$ cat config.mk
export PLATFORM = asap7
export DESIGN_NAME = abs_diff_pipe
export DESIGN_NICKNAME = d
export VERILOG_FILES = /design/src/rtl/abs_diff_pipe.sv
export SDC_FILE = /design/constraint.sdc
export NUM_CORES = 1
export LEC_CHECK = 0
export BUFFER_PORTS_ARGS = -buffer_cell BUFx4_ASAP7_75t_R
export CORE_UTILIZATION = 64
export CORNER = BC
export CTS_CLUSTER_DIAMETER = 40
export DETAILED_ROUTE_END_ITERATION = 10
export MAX_ROUTING_LAYER = M5
export PLACE_DENSITY = 0.91
export RECOVER_POWER = 50
export SKIP_LAST_GASP = 1
export SLEW_MARGIN = 20
export SYNTH_ARGS = -nofsm -noshare
export SYNTH_HDL_FRONTEND = slang
export SYNTH_SLANG_ARGS = --single-unit
export TNS_END_PERCENT = 50
$ cat constraint.sdc
# times in ps, capacitances in fF
create_clock -name clk -period 1225 [get_ports clk]
set_input_delay 245 -clock clk [delete_from_list [all_inputs] [get_ports clk]]
set_output_delay 245 -clock clk [all_outputs]
set_load 3 [all_outputs]
$ cat src/rtl/abs_diff_pipe.sv
// abs_diff_pipe: two-stage, multi-lane absolute-difference pipeline with a
// windowed sum of absolute differences (SAD) for gradient direction decisions.
//
// Stage 1 registers the signed per-lane difference a-b (PIXEL_W+1 bits).
// Stage 2 registers the per-lane magnitude and folds the beat into the SAD
// window accumulator; sad_last marks the beat that closes a window.
//
// Handshake: a transfer happens on a rising edge where valid && ready are both
// high. The producer holds data stable while valid && !ready. in_ready drops
// whenever the output register is full and not being drained, and during a
// win_clr cycle so no beat is accepted and then flushed.
//
// Optional build macro ABS_DIFF_CLIP_EN: saturate every lane magnitude to
// 2^(PIXEL_W-1)-1 before output and accumulation. Undefined: full precision.
module abs_diff_pipe #(
    parameter int PIXEL_W = 14,
    parameter int LANES   = 2,
    parameter int WIN_LEN = 5,
    localparam int SAD_W  = PIXEL_W + $clog2(LANES * WIN_LEN)
) (
    input  logic                       clk,
    input  logic                       rst_n,
    input  logic                       in_valid,
    output logic                       in_ready,
    input  logic [LANES*PIXEL_W-1:0]   a_in,
    input  logic [LANES*PIXEL_W-1:0]   b_in,
    input  logic                       win_clr,
    output logic                       out_valid,
    input  logic                       out_ready,
    output logic [LANES*PIXEL_W-1:0]   diff_out,
    output logic [SAD_W-1:0]           sad_out,
    output logic                       sad_last
);

    localparam int DW    = PIXEL_W + 1;
    localparam int CNT_W = (WIN_LEN > 1) ? $clog2(WIN_LEN) : 1;
    localparam logic [CNT_W-1:0] CNT_LAST = CNT_W'(WIN_LEN - 1);
`ifdef ABS_DIFF_CLIP_EN
    localparam logic [PIXEL_W-1:0] CLIP_MAX = {1'b0, {(PIXEL_W-1){1'b1}}};
`endif

    // Pipeline state
    logic                       s1_valid_q, s1_valid_d;
    logic [LANES*DW-1:0]        d_q, d_d;
    logic                       out_valid_q, out_valid_d;
    logic [LANES*PIXEL_W-1:0]   diff_q, diff_d;
    logic [SAD_W-1:0]           sad_q, sad_d;
    logic                       sad_last_q, sad_last_d;
    logic [SAD_W-1:0]           acc_q, acc_d;
    logic [CNT_W-1:0]           cnt_q, cnt_d;

    // Combinational helpers
    logic                       en;
    logic                       accept;
    logic [LANES*DW-1:0]        d_new;
    logic [LANES*PIXEL_W-1:0]   m;
    logic [SAD_W-1:0]           beat_sum;

    assign en        = !out_valid_q || out_ready;
    assign in_ready  = en && !win_clr;
    assign accept    = in_valid && in_ready;
    assign out_valid = out_valid_q;
    assign diff_out  = diff_q;
    assign sad_out   = sad_q;
    assign sad_last  = sad_last_q;

    // Stage-1 arithmetic: zero-extended operands, signed difference per lane.
    always_comb begin
        d_new = '0;
        for (int k = 0; k < LANES; k++) begin
            d_new[k*DW +: DW] = {1'b0, a_in[k*PIXEL_W +: PIXEL_W]}
                              - {1'b0, b_in[k*PIXEL_W +: PIXEL_W]};
        end
    end

    // Stage-2 arithmetic: magnitude of each registered difference, plus the
    // sum over lanes. |d| < 2^PIXEL_W, so negating only the low PIXEL_W bits
    // is exact.
    always_comb begin
        m        = '0;
        beat_sum = '0;
        for (int k = 0; k < LANES; k++) begin
            logic [PIXEL_W-1:0] mag;
            mag = d_q[k*DW + PIXEL_W] ? (~d_q[k*DW +: PIXEL_W] + 1'b1)
                                      : d_q[k*DW +: PIXEL_W];
`ifdef ABS_DIFF_CLIP_EN
            if (mag > CLIP_MAX) begin
                mag = CLIP_MAX;
            end
`endif
            m[k*PIXEL_W +: PIXEL_W] = mag;
            beat_sum = beat_sum + SAD_W'(mag);
        end
    end

    // Next-state: win_clr flushes unconditionally, otherwise advance when en.
    always_comb begin
        s1_valid_d  = s1_valid_q;
        d_d         = d_q;
        out_valid_d = out_valid_q;
        diff_d      = diff_q;
        sad_d       = sad_q;
        sad_last_d  = sad_last_q;
        acc_d       = acc_q;
        cnt_d       = cnt_q;
        if (win_clr) begin
            s1_valid_d  = 1'b0;
            out_valid_d = 1'b0;
            sad_last_d  = 1'b0;
            acc_d       = '0;
            cnt_d       = '0;
        end else if (en) begin
            s1_valid_d  = accept;
            if (accept) begin
                d_d = d_new;
            end
            out_valid_d = s1_valid_q;
            if (s1_valid_q) begin
                diff_d = m;
                if (cnt_q == CNT_LAST) begin
                    sad_d      = acc_q + beat_sum;
                    sad_last_d = 1'b1;
                    acc_d      = '0;
                    cnt_d      = '0;
                end else begin
                    acc_d      = acc_q + beat_sum;
                    cnt_d      = cnt_q + 1'b1;
                    sad_last_d = 1'b0;
                end
            end
        end
    end

    // State registers with asynchronous active-low reset.
    always_ff @(posedge clk or negedge rst_n) begin
        if (!rst_n) begin
            s1_valid_q  <= 1'b0;
            d_q         <= '0;
            out_valid_q <= 1'b0;
            diff_q      <= '0;
            sad_q       <= '0;
            sad_last_q  <= 1'b0;
            acc_q       <= '0;
            cnt_q       <= '0;
        end else begin
            s1_valid_q  <= s1_valid_d;
            d_q         <= d_d;
            out_valid_q <= out_valid_d;
            diff_q      <= diff_d;
            sad_q       <= sad_d;
            sad_last_q  <= sad_last_d;
            acc_q       <= acc_d;
            cnt_q       <= cnt_d;
        end
    end

endmodule

==> results.cfg, run 1 <==
[drt]
drtIter0Drc = 255
viasPerCell = 6.84
drt_wl_total_um = 1890
wl_m3_um = 962
drcViolationCount = 0
first_pass_iters = 4
ant_nets = 0
wl_per_cell_um = 1.82
wl_m2_um = 641
num_vias = 7108
wl_m4_um = 191

[timing]
finalCritPeriodShare_pct = 49.1
fin_crit_ps = 601
rsz0062_at_grt = no
fmax_ghz = 1.66
hold_viol = 0
setup_tns_ps = 0
finClkSkew_ps = 3.32
slew_violations = 101
worstMarginPinSlew_ps = 336
relSlewSlack_pct = -5.04
setup_viol = 0

[global_route]
grt_usage_pct = 14.7
grt_max_degree = 101
grt_pass1_vias = 6679
grt_pass1_wl_um = 3120
grt-ovfl-total = 0

[synthesis]
ys_warn_count = 1
yosysTopAreaCellShare_pct = 36.5
ys_seq_area_share_pct = 36.5
synth_fa_ha_area_share_pct = 8.71
synth_cell_types = 43
syn_area_per_cell_um2 = 0.140
synth_comb_area_leader = compound AO/OA/AOI/OAI gates
synthTopCellsByArea = DFFASRHQNx1 36%, XNOR2x2 8.0%, FAx1 5.3%, INVx1 5.1%, AO21x1 4.8%
synth_seq_cells = 100
synthesis.area_um2 = 104
syn_inst = 744
synthArstFlopShare_pct = 100
synth-compound-area-share_pct = 18.5
ys.flop_type = DFFASRHQNx1
synth_top_cell_by_area = DFFASRHQNx1
synth_commonest_cells = 121 x INVx1, 100 x DFFASRHQNx1, 57 x AO21x1
synth_xor_area_share_pct = 12.5
synth_most_common_cell = INVx1
yosys.area_share.simple_pct = 17.1

[critical_path]
worstSetupPathType = primary input to primary output
cp_max_fo = 11
cp.arrival_ps = 356
start_kind = primary input
cp-end-kind = primary output
cp.required_ps = 980

[clock_tree]
clk_pin_slew_ps = 21
cts-hold-fix-buffers = 0
postCtsSetupBuffers = 0
numCtsBuffers = 9
clock_path_buffers = 2
root_buffer = BUFx4
clock_latency_ps = 50
cts_sinks = 100
h-tree-depth = 3
cts_tree = done
post_cts_resized = 0

[die]
die_x_um = 14.7
row_count = 46
core_region_area_um2 = 158
die_height_um = 14.7
die_area_um2 = 217
io_pins = 110
start_util_pct = 65.9

[power]
p_total_uw = 840
max-vdd-ir-drop_v = 0.00283
p_per_area_nw_per_um2 = 6860
cellLeakagePower_nw = 71.1

[placed_design]
port_buffers = 109
place_hpwl_um = 1520
placed_cells = 1023
place.gp.congestion = 0.597

[final_layout]
fillers = 723
layoutNonFillerInstCount = 1039
nNetsFinal = 1030
drive_gt1_share_pct = 38.8
antenna_cells = 0
area_growth_pct = 17.8

[run_status]
violations = max-capacitance violations, max-slew violations
status = finished, violations left

[run]
maxCapViolations = 1

[min_path]
holdCritPathClass = flip-flop to flip-flop
power by group:
part / switching [mW] / internal (mW)
clock: 0.0407 / 0.0378
sequential: 0.0248 / 0.141
combinational: 0.280 / 0.315
per-stage QoR:
stage	setup WS, ps	hold WS (ps)	util (%)	cell area [µm²]
floorplan	621	37.2	-	108
global placement	597	38.3	76.4	120
finish	624	38.7	77.7	122
detailed placement	592	39.0	76.4	120
global route	621	40.4	77.7	122
CTS	626	39.1	77.7	122
cell families (layout without fill, tap and decap cells):
kind of cell / after synthesis / in the layout
buf+inv: 142 / 246
other cells: 1 / 100
flops: 100 / 100
xor+xnor: 81 / 81
fa+ha+maj: 54 / 54
compound gates: 169 / 169
simple gates: 197 / 197
critical path, stage by stage:
cell	delay (ps)
BUFx4	17
NOR2x1	19
NOR2x1	37
BUFx4	35
flip-flops by register name, summed over array words and instances (netlist names):
name        flops
d_q            30
diff_out       28
acc_q          18
sad_out        18
cnt_q           3
out_valid       1
s1_valid_q      1
sad_last        1
layer usage:
metal | share of wire [%] | GRT usage [%] | up-vias
M2 | 34 | 25.7 | 3847
M1 | - | - | 2654
M3 | 51 | 23.0 | 508
M6 | 0 | - | 0
M5 | 5.0 | 4.17 | 0
M7 | 0 | - | -
M4 | 10 | 2.13 | 99
cell usage in the layout (no fill, tap or decap), drive strengths merged, types with 2 or more instances in the layout:
cell type  instances
NOR2              43
BUF              123
DFFASRHQN        100
AND5               3
AND4               3
AOI211             3
OA22               5
OAI21              7
OA31               3
AO32              10
TIEHI            100
OR3               17
AO21              59
AO211              4
AOI22              2
AO221              4
AND2              50
OA21              38
OAI22              5
AO31               2
FA                27
AOI21             16
OA211              8
XNOR2             54
OR2               19
AND3              21
XOR2              27
MAJ               27
NAND2             37
INV              123
OR4                2
area by class of cell:
type / instances / area, µm² / area share [%]
clock buffer: 14 / 1.81 / 1.48
clock inverter: 2 / 0.160 / 0.131
inverter: 121 / 5.29 / 4.32
multi-input combinational: 501 / 59.1 / 48.3
sequential: 100 / 37.9 / 31.0
tap: 92 / 2.68 / 2.19
tie: 100 / 4.37 / 3.57
timing repair buffer: 109 / 11.1 / 9.06
path summary, 6_finish.rpt:
kind	depth (start not counted)	from	slack [ps]	end
worst max-delay path	4	out_ready	624	in_ready
worst min-delay path	1	sad_last$_DFFE_PN0P_	39	sad_last$_DFFE_PN0P_
min in group asynchronous	1	rst_n	259	diff_out[15]$_DFFE_PN0P_
worst min register to register	1	sad_last$_DFFE_PN0P_	39	sad_last$_DFFE_PN0P_
worst max register to register	14	d_q[1]$_DFFE_PN0P_	759	acc_q[13]$_DFFE_PN0P_
max in group asynchronous	1	rst_n	899	diff_out[7]$_DFFE_PN0P_
No activity file was read; power rests on OpenSTA's default activity.
==> run 2, diff against run 1 <==
- CORE_UTILIZATION: 64 -> 59
- PLACE_DENSITY: 0.91 -> 0.85
- clock period: 1225 -> 580 ps (I/O delays scaled with it)
==> results.cfg, run 2 (synthesis gave the netlist of run 1 again) <==
[run_status]
status = finished, violations left
violations = max-capacitance violations, max-slew violations

[critical_path]
cp_max_fo = 5
worstSetupPathType = flip-flop to flip-flop
reg2reg_slack_ps = 121
cp.required_ps = 616
cp.arrival_ps = 495
r2r_cells = 14
r2r-start = d_q[16]$_DFFE_PN0P_
cp-end-kind = flip-flop
r2r-end = acc_q[13]$_DFFE_PN0P_
cp-endpoint = acc_q[13]$_DFFE_PN0P_
start_kind = flip-flop
crit_path_start = d_q[16]$_DFFE_PN0P_

[global_route]
grt_max_degree = 101
grt-ovfl-total = 0
grt_usage_pct = 13.2
grt_pass1_wl_um = 3050
grt_pass1_vias = 6634

[final_layout]
most-common-layout-cells = 121 x INVx1, 117 x BUFx4, 100 x DFFASRHQNx1, 100 x TIEHIx1, 57 x AO21x1
fillers = 842
nNetsFinal = 1031
largest_reg_flops = 30
antenna_cells = 0
area_growth_pct = 17.8
layout_commonest_cell = INVx1
largest_register = d_q
design_area_um2 = 122
drive_gt1_share_pct = 38.8

[drt]
drcViolationCount = 0
wl_per_cell_um = 1.76
drtIter0Drc = 220
ant_nets = 0
drt_wl_total_um = 1840
wl_m3_um = 934
viasPerCell = 6.62
wl_m4_um = 173
first_pass_iters = 4
num_vias = 6907
wl_m2_um = 669

[clock_tree]
cts_tree = done
h-tree-depth = 3
clock_path_buffers = 2
root_buffer = BUFx4
clock_latency_ps = 50
post_cts_resized = 0
cts_sinks = 100
numCtsBuffers = 9
cts-hold-fix-buffers = 0
clk_pin_slew_ps = 22
postCtsSetupBuffers = 0

[timing]
hold_viol = 0
worst_slack_ps = 121
setup_viol = 0
worstMarginPinSlew_ps = 414
relSlewSlack_pct = -29.4
fin_crit_ps = 459
rsz0062_at_grt = no
finClkSkew_ps = 4.00
finalCritPeriodShare_pct = 79.2
setup_tns_ps = 0
fmax_ghz = 2.18
slew_violations = 101

[min_path]
holdCritPathClass = flip-flop to flip-flop
min_path_cells = 1
holdCritStartpoint = sad_last$_DFFE_PN0P_

[placed_design]
place_hpwl_um = 1500
dpl_cell_area_um2 = 121
port_buffers = 109
place.gp.congestion = 0.585
pre_cts_ws_ps = 77.0

[run]
maxCapViolations = 1

[die]
start_util_pct = 60.6
row_count = 48
die_height_um = 15.3
die_x_um = 15.3
io_pins = 110
die_area_um2 = 233
core_region_area_um2 = 171

[power]
max-vdd-ir-drop_v = 0.00525
p_per_area_nw_per_um2 = 14400
cellLeakagePower_nw = 71.0
## run 2: power by group
| group | internal [mW] | leakage (nW) | total [mW] | switching, mW |
|---|---|---|---|---|
| clock | 0.0672 | 1.45 | 0.157 | 0.0900 |
| sequential | 0.298 | 11.4 | 0.351 | 0.0525 |
| combinational | 0.666 | 58.2 | 1.25 | 0.586 |
| total | 1.03 | 71.0 | 1.76 | 0.728 |
## run 2: cell type report
class | instances | area (µm²) | share of cell area [%]
inverters | 121 | 5.29 | 4.32
well taps | 96 | 2.80 | 2.29
clock buffers | 12 | 1.46 | 1.19
tie cells | 100 | 4.37 | 3.57
multi-input cells | 501 | 59.1 | 48.3
flip-flops and latches | 100 | 37.9 | 31.0
clock inverters | 4 | 0.350 | 0.286
repair buffers | 110 | 11.2 | 9.12
## run 2: worst min-delay path by stage
stage,endpoint
after global routing,sad_last$_DFFE_PN0P_
after floorplan,sad_last$_DFFE_PN0P_
final,sad_last$_DFFE_PN0P_
after detailed placement,sad_last$_DFFE_PN0P_
after CTS,sad_last$_DFFE_PN0P_
after global placement,sad_last$_DFFE_PN0P_
## run 2: routing by layer
layer	GRT usage [%]	part of all wire (%)	vias up
M1	-	-	2656
M2	23.3	36	3788
M3	20.8	51	395
M4	2.16	9.4	68
M5	3.13	3.5	0
M6	-	0	0
M7	-	0	-
## run 2: metrics by stage
step / hold slack, ps / power, mW / util [%] / std cells
final: 38.3 / 1.76 / 71.4 / 1044
after detailed placement: 38.6 / 1.61 / 70.4 / 1028
after global routing: 39.6 / 1.82 / 71.4 / 1044
after global placement: 38.3 / 1.60 / 70.4 / 1028
after floorplan: 37.2 / 1.43 / - / 843
after CTS: 38.6 / 1.76 / 71.4 / 1044
## run 2: worst max-delay path: stages (launching register included)
cell	delay (ps)
DFFASRHQNx1	56
AND5x1	35
AO21x2	24
AND4x1	31
AND3x1	23
NOR2x1	12
XNOR2x1	24
FAx1	73
INVx1	26
OA211x2	30
OR4x1	29
OR4x1	28
NAND2x1	12
XNOR2x2	23
AO32x1	17
==> run 3, diff against run 2 <==
- ABC_AREA: not set -> 1
- CORE_UTILIZATION: 59 -> 53
- PLACE_DENSITY: 0.85 -> 0.81
- clock period: 580 -> 384 ps (I/O delays scaled with it)
==> results.cfg, run 3 <==
[run_status]
status = finished, violations left
violations = max-capacitance violations, max-slew violations

[min_path]
holdCritPathClass = flip-flop to flip-flop
hold_end = acc_q[12]$_DFFE_PN0P_
holdCritStartpoint = acc_q[12]$_DFFE_PN0P_
min_path_cells = 1

[synthesis]
syn_inst = 818
synth_most_common_cell = INVx1
syn_area_per_cell_um2 = 0.130
ys.flop_type = DFFASRHQNx1
ys_warn_count = 1
synthesis.area_um2 = 106
synth_cell_types = 40
synth_commonest_cells = 178 x INVx1, 100 x DFFASRHQNx1, 99 x NOR2x1
ys_seq_area_share_pct = 35.7
synth_seq_cells = 100
synthArstFlopShare_pct = 100
synthTopCellsByArea = DFFASRHQNx1 36%, NOR2x1 8.2%, XOR2x2 7.6%, INVx1 7.3%, AO21x1 6.4%
yosysTopAreaCellShare_pct = 35.7
synth_top_cell_by_area = DFFASRHQNx1

[timing]
fmax_ghz = 2.65
slew_violations = 97
finalCritPeriodShare_pct = 98.4
relSlewSlack_pct = -11.7
rsz0062_at_grt = yes
finClkSkew_ps = 4.63
fin_hold_ws_ps = 42.5
hold_viol = 0
worstMarginPinSlew_ps = 358
setup_viol = 0
fin_crit_ps = 378

[clock_tree]
cts_tree = done
clock_path_buffers = 2
h-tree-depth = 3
cts_sinks = 100
numCtsBuffers = 9
root_buffer = BUFx4
clock_latency_ps = 51
clk_pin_slew_ps = 23

[power]
power_frac_comb_pct = 72.6
p_sw_mw = 1.37
p_per_area_nw_per_um2 = 22900
cellLeakagePower_nw = 70.1
max-vdd-ir-drop_v = 0.00795
pwr-share-clk_pct = 8.2
sequentialPowerShare_pct = 19.2
intPower_mw = 1.57
netSwitchingFraction_pct = 46.6

[placed_design]
port_buffers = 109
place.gp.congestion = 0.586
dpl_cell_area_um2 = 126
place_hpwl_um = 1530

[final_layout]
largest_reg_flops = 30
fin_util_pct = 65.0
drive_gt1_share_pct = 29.5
antenna_cells = 0
layout_commonest_cell = INVx1
fillers = 1057
area_growth_pct = 21.1
largest_register = d_q
nNetsFinal = 1147
most-common-layout-cells = 179 x INVx1, 117 x BUFx4, 100 x DFFASRHQNx1, 100 x TIEHIx1, 99 x NOR2x1
design_area_um2 = 129

[critical_path]
cp-end-kind = flip-flop
cp.arrival_ps = 413
r2r_cells = 19
crit_slowest_cell = FAx1
start_kind = flip-flop
reg2reg_slack_ps = 6
r2r-start = d_q[2]$_DFFE_PN0P_
r2r-end = acc_q[17]$_DFFE_PN0P_
path_cells = AND3x1 > AND2x2 > NAND2x2 > NOR2x2 > AOI21x1 > BUFx3 > AO21x1 > XOR2x2 > FAx1 > XNOR2x2 > AND2x4 > NAND2x1 > INVx2 > AND2x4 > INVx2 > OAI21x1 > NAND3x1 > NAND2x1 > OAI21x1
worstSetupPathType = flip-flop to flip-flop
cp.required_ps = 419
slowest_delay_ps = 46
cp_max_fo = 4

[die]
start_util_pct = 53.7
io_pins = 110
die_x_um = 16.2
row_count = 52
die_area_um2 = 261
core_region_area_um2 = 198
die_height_um = 16.2

[drt]
num_vias = 7037
viasPerCell = 6.02
first_pass_iters = 3
drcViolationCount = 0
drtIter0Drc = 175
ant_nets = 0
drt_wl_total_um = 1820
wl_per_cell_um = 1.56

[global_route]
grt_usage_pct = 11.6
grt_pass1_vias = 6859
grt_max_degree = 101
grt-ovfl-total = 0
grt_pass1_wl_um = 3070

[run]
maxCapViolations = 1
[run 3: cell types whose count changed after synthesis, moves of 23 or more]
| cell | previous run | this run |
|---|---|---|
| INVx1 | 121 | 178 |
| NOR2x1 | 43 | 99 |
| AND2x2 | 50 | 16 |
| XNOR2x2 | 52 | 19 |
| MAJx2 | 27 | 2 |
| AOI21x1 | 16 | 39 |
| OAI21x1 | 7 | 30 |
| XOR2x2 | 27 | 50 |
[run 3: per-stage QoR]
| stage | worst slack, ps | instances | power (mW) | setup TNS (ps) |
|---|---|---|---|---|
| 4_1_cts | 4.42 | 1158 | 2.92 | 0 |
| 6_report | 6.10 | 1168 | 2.95 | 0 |
| 3_5_place_dp | -22.6 | 1141 | 2.68 | -34.9 |
| 5_1_grt | -3.86 | 1168 | 3.07 | -18.5 |
| 2_1_floorplan | 2.65 | 917 | 2.35 | 0 |
| 3_3_place_gp | -14.1 | 1141 | 2.66 | -20.7 |
[run 3: routing by layer]
layer  share of wire [%]  routed length [µm]  up-vias  GRT usage [%]
M1                     -                   -     2838              -
M2                    37                 680     3788           20.3
M3                    51                 929      337           18.4
M4                   7.4                 135       74           1.73
M5                   4.1                  74        0           2.84
M6                     0                   0        0              -
M7                     0                   0        -              -
[run 3: cells by family (layout without fill, tap and decap cells)]
family / count (synthesis) / after routing / synth area share, %
other: 1 / 100 / 0.0412
and+or+nand+nor: 209 / 209 / 18.6
buffers and inverters: 212 / 359 / 9.85
DFF: 100 / 100 / 35.7
AOI/OAI and AO/OA: 196 / 196 / 19.6
xor gates and xnor gates: 71 / 71 / 10.8
adders and majority gates: 29 / 29 / 5.44
[run 3: final cells by class]
cell class	instances	area [µm²]	area share [%]
Multi-Input combinational cell	505	57.8	45.0
Sequential cell	100	37.9	29.5
Timing Repair Buffer	152	14.8	11.5
Inverter	191	8.56	6.66
Tie cell	100	4.37	3.40
Tap cell	104	3.03	2.36
Clock buffer	11	1.39	1.08
Clock inverter	5	0.671	0.522
[run 3: what timing repair did]
item	4_1_cts	5_1_grt
hold buffers	0	0
setup buffers	1	10
cloned	0	0
gates resized for setup	0	2
setup endpoints to repair	4	15
pin swaps	1	15
[run 3: worst max-delay path by stage]
stage | slack (ps) | cells after the start | startpoint | end
3_5_place_dp | -23 | 19 | b_in[14] | d_q[27]$_DFFE_PN0P_
5_1_grt | -4 | 16 | d_q[0]$_DFFE_PN0P_ | acc_q[10]$_DFFE_PN0P_
2_1_floorplan | 3 | 17 | d_q[14]$_DFFE_PN0P_ | sad_out[9]$_DFFE_PN0P_
6_report | 6 | 19 | d_q[2]$_DFFE_PN0P_ | acc_q[17]$_DFFE_PN0P_
4_1_cts | 4 | 22 | d_q[0]$_DFFE_PN0P_ | acc_q[17]$_DFFE_PN0P_
3_3_place_gp | -14 | 19 | b_in[14] | d_q[27]$_DFFE_PN0P_
[run 3: power groups by stage]
stage	sequential [mW]	combinational [mW]	clock [mW]
after floorplan	0.570	1.78	0
after global placement	0.574	2.09	0
after detailed placement	0.575	2.11	0
after CTS	0.564	2.12	0.243
after global routing	0.572	2.24	0.255
final	0.565	2.14	0.243
[run 3: critical path: cells and delay by family, from the launching register on]
family / cells / cell delay [ps]
fa+ha+maj: 1 / 46
flops: 1 / 45
simple gates: 9 / 131
buf+inv: 3 / 29
xor+xnor: 2 / 62
compound gates: 4 / 47
